==> config.mk <==
export PLATFORM = asap7
export DESIGN_NAME = aud_recorder
export DESIGN_NICKNAME = d
export VERILOG_FILES = /design/src/rtl/aud_pkg.sv /design/src/rtl/aud_lrc_edge.sv /design/src/rtl/aud_recorder.sv
export SDC_FILE = /design/constraint.sdc
export NUM_CORES = 1
export LEC_CHECK = 0
export ABC_AREA = 0
export BUFFER_PORTS_ARGS = -buffer_cell BUFx2_ASAP7_75t_R
export CAP_MARGIN = 15
export CORE_AREA = 2.5 2.5 12.5 12.7
export CORNER = BC
export CTS_CLUSTER_DIAMETER = 40
export CTS_CLUSTER_SIZE = 14
export DETAILED_ROUTE_END_ITERATION = 7
export DIE_AREA = 0 0 15 15.2
export PLACE_DENSITY_LB_ADDON = 0.15
export SLEW_MARGIN = 20
export SYNTH_ARGS = -nofsm -noshare
export SYNTH_HDL_FRONTEND = slang
export SYNTH_SLANG_ARGS = --single-unit
==> constraint.sdc <==
# times in ps, capacitances in fF
create_clock -name i_bclk -period 235 [get_ports i_bclk]
set_clock_uncertainty 10 [all_clocks]
set_input_delay 11.75 -clock i_bclk [delete_from_list [all_inputs] [get_ports i_bclk]]
set_output_delay 11.75 -clock i_bclk [all_outputs]
set_load 1 [all_outputs]
==> src/rtl/aud_pkg.sv <==
// Shared definitions for the audio recorder and player.
//   AudAddrW / AudDataW : default SRAM word-address and sample widths
//   I2sBits             : data bits per I2S channel slot
//   aud_state_e         : recorder FSM state encoding
package aud_pkg;

  localparam int unsigned AudAddrW = 20;
  localparam int unsigned AudDataW = 16;
  localparam int unsigned I2sBits  = 16;
  // Wide enough to hold the value I2sBits itself (terminal count).
  localparam int unsigned BitCntW  = $clog2(I2sBits + 1);

  typedef enum logic [2:0] {
    StIdle,
    StWaitLrc,
    StRecv,
    StWrite,
    StPause
  } aud_state_e;

endpackage

==> src/rtl/aud_lrc_edge.sv <==
// LRC edge detector: registers the codec LR clock once and flags the
// change between the registered (previous) and current value.
//   clk_i   : codec bit clock
//   rst_ni  : asynchronous active-low reset, clears the LRC history
//   lrc_i   : codec ADC LR clock
//   rise_o  : previous 0, current 1 (start of right channel)
//   fall_o  : previous 1, current 0 (start of left channel)
module aud_lrc_edge (
  input  logic clk_i,
  input  logic rst_ni,
  input  logic lrc_i,
  output logic rise_o,
  output logic fall_o
);

  logic lrc_q;

  always_ff @(posedge clk_i or negedge rst_ni) begin
    if (!rst_ni) begin
      lrc_q <= 1'b0;
    end else begin
      lrc_q <= lrc_i;
    end
  end

  assign rise_o = lrc_i & ~lrc_q;
  assign fall_o = ~lrc_i & lrc_q;

endmodule

==> src/rtl/aud_recorder.sv <==
// I2S audio recorder: deserialises codec ADC samples and writes them to
// consecutive SRAM word addresses.
//   i_bclk, i_rst_n        : bit clock (rising edge) and async active-low reset
//   i_adclrck, i_aud_adcdat: codec LR clock and serial data (I2S, MSB first)
//   i_start/i_pause/i_stop : single-cycle controls, priority stop > pause > start
//   o_we, o_address, o_data: one-cycle write strobe with address and sample
//   o_full                 : sticky, set after writing the last address
//   o_busy                 : high whenever not idle
// Build option: define AUD_REC_STEREO_EN to also capture the right channel
// (LRC rising edge); otherwise only the left channel is recorded.
module aud_recorder
  import aud_pkg::*;
#(
  parameter int unsigned ADDR_W = AudAddrW,
  parameter int unsigned DATA_W = AudDataW
) (
  input  logic              i_bclk,
  input  logic              i_rst_n,
  input  logic              i_adclrck,
  input  logic              i_aud_adcdat,
  input  logic              i_start,
  input  logic              i_pause,
  input  logic              i_stop,
  output logic              o_we,
  output logic [ADDR_W-1:0] o_address,
  output logic [DATA_W-1:0] o_data,
  output logic              o_full,
  output logic              o_busy
);

  aud_state_e         state_q, state_d;
  logic [BitCntW-1:0] cnt_q, cnt_d;
  logic [DATA_W-1:0]  shift_q, shift_d;
  logic               pause_q, pause_d;
  logic               we_q, we_d;
  logic [ADDR_W-1:0]  addr_q, addr_d;
  logic [DATA_W-1:0]  data_q, data_d;
  logic               full_q, full_d;

  logic lrc_rise;
  logic lrc_fall;
  logic capture_start;

  aud_lrc_edge u_lrc_edge (
    .clk_i  (i_bclk),
    .rst_ni (i_rst_n),
    .lrc_i  (i_adclrck),
    .rise_o (lrc_rise),
    .fall_o (lrc_fall)
  );

`ifdef AUD_REC_STEREO_EN
  assign capture_start = lrc_fall | lrc_rise;
`else
  assign capture_start = lrc_fall;
  logic unused_rise;
  assign unused_rise = lrc_rise;
`endif

  always_comb begin
    state_d = state_q;
    cnt_d   = cnt_q;
    shift_d = shift_q;
    pause_d = pause_q;
    we_d    = 1'b0;
    addr_d  = addr_q;
    data_d  = data_q;
    full_d  = full_q;

    unique case (state_q)
      StIdle: begin
        if (i_start && !i_stop) begin
          addr_d  = '0;
          full_d  = 1'b0;
          pause_d = 1'b0;
          state_d = StWaitLrc;
        end
      end

      StWaitLrc: begin
        if (i_stop) begin
          pause_d = 1'b0;
          state_d = StIdle;
        end else if (i_pause) begin
          state_d = StPause;
        end else if (capture_start) begin
          cnt_d   = '0;
          shift_d = '0;
          state_d = StRecv;
        end
      end

      StRecv: begin
        if (i_stop) begin
          // Partial word is dropped; address keeps the count already written.
          pause_d = 1'b0;
          state_d = StIdle;
        end else begin
          if (i_pause) begin
            pause_d = 1'b1;
          end
          if (cnt_q == BitCntW'(I2sBits)) begin
            // All bits in: present the word with the strobe next cycle.
            we_d    = 1'b1;
            data_d  = shift_q;
            state_d = StWrite;
          end else begin
            shift_d = {shift_q[DATA_W-2:0], i_aud_adcdat};
            cnt_d   = cnt_q + 1'b1;
          end
        end
      end

      StWrite: begin
        // The write is happening this cycle, so the address advances even on stop.
        if (addr_q == {ADDR_W{1'b1}}) begin
          full_d  = 1'b1;
          pause_d = 1'b0;
          state_d = StIdle;
        end else begin
          addr_d = addr_q + 1'b1;
          if (i_stop) begin
            pause_d = 1'b0;
            state_d = StIdle;
          end else if (pause_q || i_pause) begin
            pause_d = 1'b0;
            state_d = StPause;
          end else begin
            state_d = StWaitLrc;
          end
        end
      end

      StPause: begin
        if (i_stop) begin
          state_d = StIdle;
        end else if (!i_pause && i_start) begin
          state_d = StWaitLrc;
        end
      end

      default: begin
        state_d = StIdle;
      end
    endcase
  end

  always_ff @(posedge i_bclk or negedge i_rst_n) begin
    if (!i_rst_n) begin
      state_q <= StIdle;
      cnt_q   <= '0;
      shift_q <= '0;
      pause_q <= 1'b0;
      we_q    <= 1'b0;
      addr_q  <= '0;
      data_q  <= '0;
      full_q  <= 1'b0;
    end else begin
      state_q <= state_d;
      cnt_q   <= cnt_d;
      shift_q <= shift_d;
      pause_q <= pause_d;
      we_q    <= we_d;
      addr_q  <= addr_d;
      data_q  <= data_d;
      full_q  <= full_d;
    end
  end

  assign o_we      = we_q;
  assign o_address = addr_q;
  assign o_data    = data_q;
  assign o_full    = full_q;
  assign o_busy    = (state_q != StIdle);

endmodule

# Word-level counts from Yosys, hierarchy flattened
# Index checks and enable logic that the tools add are counted.
# op_classes
addsub	2
n_eq_ne	20
mux	40
bitwise_logic	3
reduce_logical	16
# op_table
op	n
$mux 16	5
$mux 20	2
$pmux 20 s2	1
$mux 3	11
$pmux 16 s2	1
$mux 5	5
$add 20x1->20 const B	1
$eq 20x20->1 const B	1
$ne 2x2->1 const B	9
$pmux 3 s5	1
$mux 1	11
$pmux 5 s2	1
$ne 3x3->1 const B	3
$reduce_and 3->1	3
$ne 4x4->1 const B	2
$eq 3x2->1 const B	2
$reduce_and 6->1	1
$add 5x1->5 const B	1
$eq 5x5->1 const B	1
$reduce_and 5->1	1
$pmux 1 s4	1
$reduce_and 4->1	1
$reduce_bool 2->1	2
$reduce_bool 4->1	1
10 further kinds	13
# totals
register_bits	64
input_bits	7
out_inout_bits	39
elab_cells	90

# Depth between registers and ports, before layout
# Gate-level depths: netlist (run 1).
# logic_depth
depth_word	6
mapped_depth	8
ltp_nobuf	5

# By module
# A second synthesis (run 1) with hierarchy kept.
# unflattened
hier_cells	336
hier_area_um2	49.105
# by_module_without_submodules
module	instances	cells_each	area_per_inst_um2	seq_area_each_um2
aud_recorder	1	332	48.449	23.882
aud_lrc_edge	1	4	0.656	0.379

# Least setup slack after synthesis (run 1)
# OpenSTA, ideal clock, no wires.
# synth_timing
kind	register -> register
from	register addr_q[3], in the netlist o_address[3]
to	register addr_q[16], in the netlist o_address[16]
setup_time_ps	15.4
t_arrival_ps	199.4
required_ps	209.6
setup_slack_ps	10.1
path_stages_with_launch	7
n_path_buf	1
synth_period_minus_slack_ps	224.9
path_cell_list	DFFASRHQNx1 OR5x1 BUFx3 OR3x1 OR5x1 AO21x1 AOI22x1
# synth_between
elab_chain_len	3
word_cells_on_any_way	6
cone_classes	1 x add/sub; 2 x eq/ne; 2 x mux; 1 x reduce/logical
# synth_rtl
item	line	text
from (decl)	aud_recorder.sv:36	logic [ADDR_W-1:0] addr_q, addr_d;
from (signal assigned)	aud_recorder.sv:164	addr_q <= addr_d;
$add 20x1->20 or $eq 20x20->1 (tied branches)	aud_recorder.sv:121, aud_recorder.sv:116	
$mux 20 or $ne 2x2->1 (tied branches)	--	
$pmux 20 s2 or $reduce_and 3->1 (tied branches)	--	
# Several ways; a longest one is shown, not always the timed one. The select of a mux whose other input is x is not followed.
# A chain may end at the register's enable or synchronous reset.

# Worst setup path in the final report (run 1)
# layout_timing
from	register addr_q[1], in the netlist o_address[1]
to	register addr_q[17], in the netlist o_address[17]
# Same word-level chain as after synthesis.

==> results of run 1 <==
==> logic make-up (layout without fill, tap and decap cells) <==
group / after synthesis / in the layout / share of synthesized area, %
simple gates: 118 / 118 / 22.8
compound gates: 82 / 82 / 18.8
buf+inv: 66 / 156 / 7.79
flops: 64 / 64 / 49.8
xor+xnor: 2 / 2 / 0.659
other cells: 1 / 64 / 0.0898
==> worst max-delay path, cell delays in order, from the launching register on <==
cell and delay, ps:
DFFASRHQNx1 49, OR5x2 50, OR2x2 26, OAI21x1 13
BUFx3 26, OR4x1 17, AND3x2 20
==> registers in the layout, summed over array words and instances, names as in the netlist <==
register and cells:
o_we 1, shift_q 16, u_lrc_edge.lrc_q 1, cnt_q 5, o_full 1, o_data 16
state_q 3, o_address 20, pause_q 1
==> timing repair <==
action / CTS / global route
endpoints found under the setup margin: 0 / 5
resized for setup: 0 / 1
hold buffers: 20 / 0
setup buffers: 0 / 1
hold endpoints to repair: 34 / 0
==> layout by cell type, fill, tap and decap left out, drive strengths merged <==
cell       instances
NOR2               7
AOI21              4
BUF              106
NOR3               2
DFFASRHQN         64
AND2               4
AND4               8
OA21              23
OR4               12
AO221              1
INV               50
AO21              13
TIEHI             64
OA211              6
AOI221             1
NAND2             30
OAI21             28
AND3              11
OR2                7
XNOR2              2
AOI22              6
OR3               31
OR5                6
==> power groups by stage <==
| stage | logic [W] | registers (W) | clock network, W |
|---|---|---|---|
| after CTS | 0.000339 | 0.000487 | 0.000300 |
| after global routing | 0.000358 | 0.000494 | 0.000313 |
| final | 0.000337 | 0.000487 | 0.000295 |
| after detailed placement | 0.000324 | 0.000497 | 0 |
| after floorplan | 0.000267 | 0.000484 | 0 |
| after global placement | 0.000321 | 0.000495 | 0 |
==> area by class of cell <==
cell class                 count  area [sq um]  area share (%)
sequential                    64          24.3            39.9
multi-input combinational    202          20.6            33.8
timing repair buffer          93          7.36            12.1
tie                           64          2.80            4.60
tap                           74          2.16            3.54
inverter                      47          2.06            3.38
clock buffer                  13          1.37            2.25
clock inverter                 3         0.262           0.431
==> worst max-delay path by stage <==
stage	to	slack, ps	start	depth (start not counted)
final	o_address[17]$_DFFE_PN0P_	7	o_address[1]$_DFFE_PN0P_	6
after global routing	o_address[17]$_DFFE_PN0P_	1	o_address[1]$_DFFE_PN0P_	6
after CTS	o_address[17]$_DFFE_PN0P_	3	o_address[1]$_DFFE_PN0P_	6
after detailed placement	o_address[8]$_DFFE_PN0P_	7	o_address[1]$_DFFE_PN0P_	6
after global placement	o_address[8]$_DFFE_PN0P_	13	o_address[1]$_DFFE_PN0P_	6
after floorplan	o_address[16]$_DFFE_PN0P_	10	o_address[3]$_DFFE_PN0P_	6
==> through the flow <==
stage	instance area [sq um]	std cells	utilization, %	power (W)	hold slack (ps)
after floorplan	51.4	396	-	0.000751	-15.2
after global routing	60.9	560	61.3	0.00116	0.220
after global placement	57.7	523	58.1	0.000816	6.32
final	60.9	560	61.3	0.00112	3.39
after CTS	60.8	559	61.2	0.00113	1.63
after detailed placement	57.7	523	58.1	0.000822	6.54
==> per-layer routing <==
metal / wire length, um / vias up / share of wire (%) / global-route usage, %
M7: 0 / - / 0 / 0
M6: 0 / 0 / 0 / 0
M5: 35 / 0 / 3.6 / 2.18
M4: 94 / 41 / 9.7 / 1.70
M3: 445 / 205 / 46 / 9.45
M2: 396 / 1945 / 41 / 12.9
M1: - / 1367 / - / -
==> flow_summary.yaml, run 1 <==
setup_path:
  cp_max_fo: 15
  r2r_start: "o_address[1]$_DFFE_PN0P_"
  worst_r2r_endpoint: "o_address[17]$_DFFE_PN0P_"
  criticalPathCategory: "reg -> reg"
  crit_arrival_ps: 251
  cp.required_ps: 258
  reg2reg_depth: 6
  cp-start-kind: "flip-flop"
  worst-r2r-setup-slack_ps: 7
  crit_path_end_kind: "flip-flop"
clocking:
  htree_levels: 3
  path_clk_slew_ps: 25
  clock_latency_ps: 46
  clkSinkCount: 64
  numCtsBuffers: 9
  cts_tree: "done"
  clock-root-buffer: "BUFx2"
  cts_buffer_depth: 2
outcome:
  status: "finished clean"
grt:
  grt_overflow: 0
  grt_pass1_vias: 3227
  grt.total_usage_pct: 5.33
  grt_first_pass_wirelength_um: 1600
  grt_max_degree: 40
cells_and_area:
  areaGrowthSynthToFinish_pct: 25.0
  finalNetCount: 488
  drive_above_1_share_pct: 33.1
  antenna_cells: 0
  fillers: 595
drt:
  viasPerCell: 6.35
  drt_iter0_drc: 76
  firstDrtPassIters: 3
  vias: 3558
  ant_nets: 0
  wire_per_inst_um: 1.73
  drc_errors: 0
  totalWireLength_um: 971
timing:
  slew_headroom_pct: 73.9
  hold_viol_final: 0
  drv_slew: 0
  fin_setup_tns_ps: 0
  rsz0062_at_grt: "false"
  worstMarginPinSlew_ps: 83.6
  layout_min_cycle_time_ps: 228
  max_freq_ghz: 4.38
  period_share_pct: 97.1
  setup_ws_ps: 6.88
  setup_violations: 0
pwr:
  p_switching_w: 0.000408
  p_leak_nw: 32.3
  p_int_w: 0.000712
  peakVddDrop_mv: 6.52
  clkPwrFrac_pct: 26.4
  p_seq_share_pct: 43.5
  pwr-share-comb_pct: 30.1
  power_density_mw_per_mm2: 18400
  switching_share_pct: 36.4
worst_hold_path:
  hold_depth: 5
  hp-start: "i_aud_adcdat"
  hp-class: "in -> reg"
  min_to: "shift_q[0]$_DFFE_PN0P_"
logic_synthesis:
  syn_area_per_cell_sq_um: 0.146
  yosysTopAreaCellShare_pct: 49.8
  synth.cell_area_sq_um: 48.7
  synthFlopType: "DFFASRHQNx1"
  yosysUniqueCellTypes: 31
  synth_warnings: 1
  yosysTopAreaCell: "DFFASRHQNx1"
  yosysMostFrequentCell: "DFFASRHQNx1"
  ys_seq_area_share_pct: 49.8
  synth_seq_cells: 64
  synthArstFlopShare_pct: 100
  netlist_top_cells_area: "DFFASRHQNx1 50%, OAI21x1 6.7%, NAND2x1 5.4%, OR3x1 5.2%, OA21x2 4.8%"
  synth_cells: 333
  ys_top_cells_by_count: "64 x DFFASRHQNx1, 47 x INVx1, 30 x NAND2x1"
placement:
  io_buffers: 45
  place_ws_ps: 6.74
  place_congestion: 0.533
  hpwl_um: 729
floorplan:
  dieArea_sq_um: 228
  start_util_pct: 49.0
  die_h_um: 15.2
  num_rows: 37
  ios: 46
  coreArea_sq_um: 99.3
  die_x_um: 15
run:
  drv_cap: 0
No activity file was read; power rests on OpenSTA's default activity.
==> run 2, diff against run 1 <==
clock period = 282 ps   (was 235 ps; I/O delays follow)
==> run 2 against run 1 <==
Effect of this change:
- critical path depth stayed put
- global-route usage down 0.11 points
- wire length decreased by 0.21%
- utilization shrank 1.9 points
- sequential power decreased by 15%
- final area decreased by 3.1%
- non-clock buffer count decreased by 22
==> flow_summary.yaml, run 2 (synthesized netlist as in run 1, its figures left out) <==
run:
  drv_cap: 0
clocking:
  htree_levels: 3
  clock-root-buffer: "BUFx2"
  post-cts-setup-buffer-count: 0
  clock_latency_ps: 46
  path_clk_slew_ps: 25
  clkSinkCount: 64
  cts_buffer_depth: 2
  numCtsBuffers: 9
  ctsResizeCount: 0
  cts_tree: "done"
drt:
  wire_per_inst_um: 1.80
  totalWireLength_um: 969
  firstDrtPassIters: 4
  wl_m3_um: 449
  m2Wirelength_um: 393
  drc_errors: 0
  drt_iter0_drc: 63
  ant_nets: 0
  vias: 3502
  wl_m4_um: 93
  viasPerCell: 6.51
pwr:
  peakVddDrop_mv: 4.81
  p_seq_share_pct: 44.6
  clkPwrFrac_pct: 27.8
  p_switching_w: 0.000338
  p_int_w: 0.000591
  p_leak_nw: 29.6
  switching_share_pct: 36.4
  power_density_mw_per_mm2: 15800
  pwr-share-comb_pct: 27.6
floorplan:
  start_util_pct: 49.0
  ios: 46
  num_rows: 37
  dieArea_sq_um: 228
  die_x_um: 15
  coreArea_sq_um: 99.3
  die_h_um: 15.2
timing:
  fin_setup_tns_ps: 0
  setup_violations: 0
  hold_viol_final: 0
  drv_slew: 0
  rsz0062_at_grt: "false"
  layout_min_cycle_time_ps: 251
  worstMarginPinSlew_ps: 221
  holdWs_ps: 4.45
  slew_headroom_pct: 31.0
  max_freq_ghz: 3.98
  period_share_pct: 89.0
cells_and_area:
  largest_register_ff_count: 20
  drive_above_1_share_pct: 29.7
  antenna_cells: 0
  finalNetCount: 466
  fillers: 560
  mostFrequentLayoutCell: "BUFx2"
  final_util_pct: 59.4
  layout_common_cells: "68 x BUFx2, 64 x DFFASRHQNx1, 64 x TIEHIx1"
  final_cells: 538
  final_area_sq_um: 59.0
  areaGrowthSynthToFinish_pct: 21.2
setup_path:
  worstPathCellList: "INVx1 > AND3x1 > OAI21x1 > BUFx3 > OR3x4 > AO21x1"
  criticalPathCategory: "reg -> reg"
  cp-start-kind: "flip-flop"
  cp_max_fo: 16
  reg2reg_depth: 6
  crit_path_top_delay_cell: "DFFASRHQNx1"
  crit_arrival_ps: 284
  worst-path-buf-inv: 2
  max_stage_delay_ps: 62
  worst-path-stages: 6
  crit_family: "simple AND/OR/NAND/NOR gates"
  crit_path_end_kind: "flip-flop"
  cp.required_ps: 315
grt:
  grt_overflow: 0
  grt_max_degree: 65
  grt_first_pass_wirelength_um: 1570
  grt_pass1_vias: 3120
  grt.total_usage_pct: 5.22
worst_hold_path:
  hold_depth: 4
  hp-class: "in -> reg"
placement:
  dp_cells: 508
  io_buffers: 45
  hpwl_um: 700
  dpl_cell_area_sq_um: 56.2
  place_congestion: 0.537
outcome:
  status: "finished clean"
## run 2: final cells by class
type                            instances  area (sq um)  share of cell area [%]
Inverter                               47          2.06                    3.48
Timing Repair Buffer                   71          5.41                    9.17
Tap cell                               74          2.16                    3.66
Clock inverter                          3         0.248                   0.420
Tie cell                               64          2.80                    4.75
Multi-Input combinational cell        202          20.6                    34.9
Sequential cell                        64          24.3                    41.1
Clock buffer                           13          1.47                    2.50
## run 2: final timing paths
kind	startpoint	to	slack (ps)
worst max-delay path	state_q[0]$_DFFE_PN0P_	o_address[2]$_DFFE_PN0P_	31
worst max register to register	state_q[0]$_DFFE_PN0P_	o_address[2]$_DFFE_PN0P_	31
min in group asynchronous	i_rst_n	o_address[16]$_DFFE_PN0P_	5
worst min register to register	shift_q[12]$_DFFE_PN0P_	shift_q[13]$_DFFE_PN0P_	29
max in group asynchronous	i_rst_n	state_q[0]$_DFFE_PN0P_	207
worst min-delay path	i_start	o_full$_DFFE_PN0P_	4
## run 2: power by group through the flow
stage                     combinational [W]  clock (W)  sequential (W)
after floorplan                    0.000223          0        0.000403
after global placement             0.000247          0        0.000421
after detailed placement           0.000249          0        0.000423
after global routing               0.000271   0.000273        0.000421
final                              0.000256   0.000259        0.000414
after CTS                          0.000257   0.000263        0.000415
## run 2: layer usage
layer	global-route usage [%]	share of wire [%]	up-vias
M2	12.2	41	1954
M6	0	0	0
M5	1.92	3.3	0
M1	-	-	1323
M7	0	0	-
M3	9.54	46	188
M4	1.99	9.6	37
## run 2: worst register-to-register path: cells and delay by family, from the launching register on
kind	cells	stage delay [ps]
AO/OA/AOI/OAI	2	37
AND/OR/NAND/NOR	2	89
buffers and inverters	2	50
flip-flops	1	62
## run 2: per-stage QoR
step	power (W)	setup WS, ps
6_report	0.000929	30.9
2_1_floorplan	0.000626	57.1
3_5_place_dp	0.000672	39.8
4_1_cts	0.000934	35.4
3_3_place_gp	0.000669	45.6
5_1_grt	0.000965	26.1
## run 2: repair_timing
item	in CTS	in global routing
hold endpoints to repair	12	11
hold buffers	13	1
setup endpoints to repair	0	0
==> run 3, diff against run 2 <==
CTS_BUF_LIST = BUFx8_ASAP7_75t_R   (was unset)
==> run 3 against run 2 <==
Effect of this change:
- sequential power about the same
- non-clock buffer count fell by 6
- via count shrank 1.5%
- die area stayed put
- cell count shrank 1.1%
- register-to-register slack improved by 2 ps
- clock-buffer cell count down 2
- utilization up 0.13 points
- final area increased by 0.22%
- wire length fell by 0.72%
- sequential share of layout area is 0.091 points lower
- flip-flop and latch count did not move
==> flow_summary.yaml, run 3 (synthesized netlist as in run 1, its figures left out) <==
setup_path:
  worst-r2r-setup-slack_ps: 33
  crit_family: "simple AND/OR/NAND/NOR gates"
  cp_max_fo: 16
  worstPathCellList: "INVx1 > AND3x1 > OAI21x1 > BUFx3 > OR3x4 > AO21x1"
  crit_arrival_ps: 274
  cp-start-kind: "flip-flop"
  worst_r2r_endpoint: "o_address[2]$_DFFE_PN0P_"
  cp.required_ps: 307
  criticalPathCategory: "reg -> reg"
  worst-path-buf-inv: 2
  reg2reg_depth: 6
  worst-path-stages: 6
  crit_path_end_kind: "flip-flop"
  crit_path_top_delay_cell: "DFFASRHQNx1"
  r2r_start: "state_q[0]$_DFFE_PN0P_"
  max_stage_delay_ps: 59
grt:
  grt.total_usage_pct: 5.20
  grt_first_pass_wirelength_um: 1570
  grt_max_degree: 65
  grt_overflow: 0
  grt_pass1_vias: 3127
pwr:
  p_int_w: 0.000646
  peakVddDrop_mv: 5.52
  switching_share_pct: 34.7
  clkPwrFrac_pct: 32.4
  p_switching_w: 0.000344
  p_leak_nw: 29.8
  power_density_mw_per_mm2: 16700
  p_seq_share_pct: 42.2
  p_total_w: 0.000990
  pwr-share-comb_pct: 25.4
clocking:
  cts_buffer_depth: 2
  clkSinkCount: 64
  htree_levels: 3
  cts_tree: "done"
  numCtsBuffers: 9
  path_clk_slew_ps: 11
  post-cts-setup-buffer-count: 0
  cts_hold_buf: 8
  clock-root-buffer: "BUFx8"
  clock_latency_ps: 41
  ctsResizeCount: 0
drt:
  totalWireLength_um: 962
  drc_errors: 0
  wire_per_inst_um: 1.81
  drt_iter0_drc: 79
  viasPerCell: 6.48
  firstDrtPassIters: 3
  vias: 3450
  ant_nets: 0
floorplan:
  num_rows: 37
  start_util_pct: 49.0
  dieArea_sq_um: 228
  die_h_um: 15.2
  ios: 46
  coreArea_sq_um: 99.3
  die_x_um: 15
placement:
  io_buffers: 45
  dpl_cell_area_sq_um: 56.2
  hpwl_um: 700
  place_congestion: 0.537
worst_hold_path:
  hold_depth: 4
  hp-start: "i_adclrck"
  hp-class: "in -> reg"
  min_to: "u_lrc_edge.lrc_q$_DFF_PN0_"
cells_and_area:
  fillers: 554
  largest_register_ff_count: 20
  antenna_cells: 0
  drive_above_1_share_pct: 28.8
  final_area_sq_um: 59.1
  finalNetCount: 460
  areaGrowthSynthToFinish_pct: 21.4
  layout_common_cells: "64 x DFFASRHQNx1, 64 x TIEHIx1, 53 x BUFx2"
timing:
  drv_slew: 0
  worstMarginPinSlew_ps: 214
  rsz0062_at_grt: "false"
  max_freq_ghz: 4.02
  setup_violations: 0
  period_share_pct: 88.2
  hold_viol_final: 0
  holdWs_ps: 3.09
  slew_headroom_pct: 33.3
  layout_min_cycle_time_ps: 249
  fin_setup_tns_ps: 0
run:
  drv_cap: 0
outcome:
  status: "finished clean"
-- run 3: how the worst max path moves through the flow --
stage / from / end
global placement: state_q[0]$_DFFE_PN0P_ / o_address[2]$_DFFE_PN0P_
finish: state_q[0]$_DFFE_PN0P_ / o_address[2]$_DFFE_PN0P_
global route: state_q[0]$_DFFE_PN0P_ / o_address[2]$_DFFE_PN0P_
floorplan: o_address[3]$_DFFE_PN0P_ / o_address[16]$_DFFE_PN0P_
detailed placement: state_q[0]$_DFFE_PN0P_ / o_address[2]$_DFFE_PN0P_
CTS: state_q[0]$_DFFE_PN0P_ / o_address[2]$_DFFE_PN0P_
-- run 3: worst reg2reg max path, stage delays in order (launching register included) --
cell and delay [ps]:
DFFASRHQNx1 59, INVx1 23, AND3x1 48, OAI21x1 19, BUFx3 27, OR3x4 42, AO21x1 16
-- run 3: metal layers --
metal | GRT usage [%] | up-vias | share of wire [%] | wire [um]
M4 | 2.45 | 35 | 10 | 97
M1 | - | 1311 | - | -
M3 | 9.37 | 192 | 46 | 442
M5 | 1.65 | 0 | 3.1 | 30
M6 | 0 | 0 | 0 | 0
M7 | 0 | - | 0 | 0
M2 | 12.1 | 1912 | 41 | 392
-- run 3: power by group through the flow --
stage	Sequential (W)	Combinational (W)	Clock, W
floorplan	0.000403	0.000223	0
global placement	0.000421	0.000247	0
detailed placement	0.000423	0.000249	0
CTS	0.000418	0.000253	0.000324
global route	0.000423	0.000266	0.000337
finish	0.000417	0.000251	0.000321
-- run 3: metrics by stage --
stage	std cells	worst slack (ps)	utilization, %
6_report	532	33.3	59.6
5_1_grt	532	28.6	59.6
4_1_cts	532	37.3	59.6
3_5_place_dp	508	39.8	56.7
3_3_place_gp	508	45.6	56.7
2_1_floorplan	396	57.1	-
-- run 3: area by class of cell --
type / instances / area, sq um / share of cell area (%)
repair buffers: 65 / 4.97 / 8.41
flip-flops and latches: 64 / 24.3 / 41.0
well taps: 74 / 2.16 / 3.65
tie cells: 64 / 2.80 / 4.73
clock inverters: 5 / 0.365 / 0.617
inverters: 47 / 2.06 / 3.48
multi-input cells: 202 / 20.6 / 34.8
clock buffers: 11 / 1.92 / 3.26
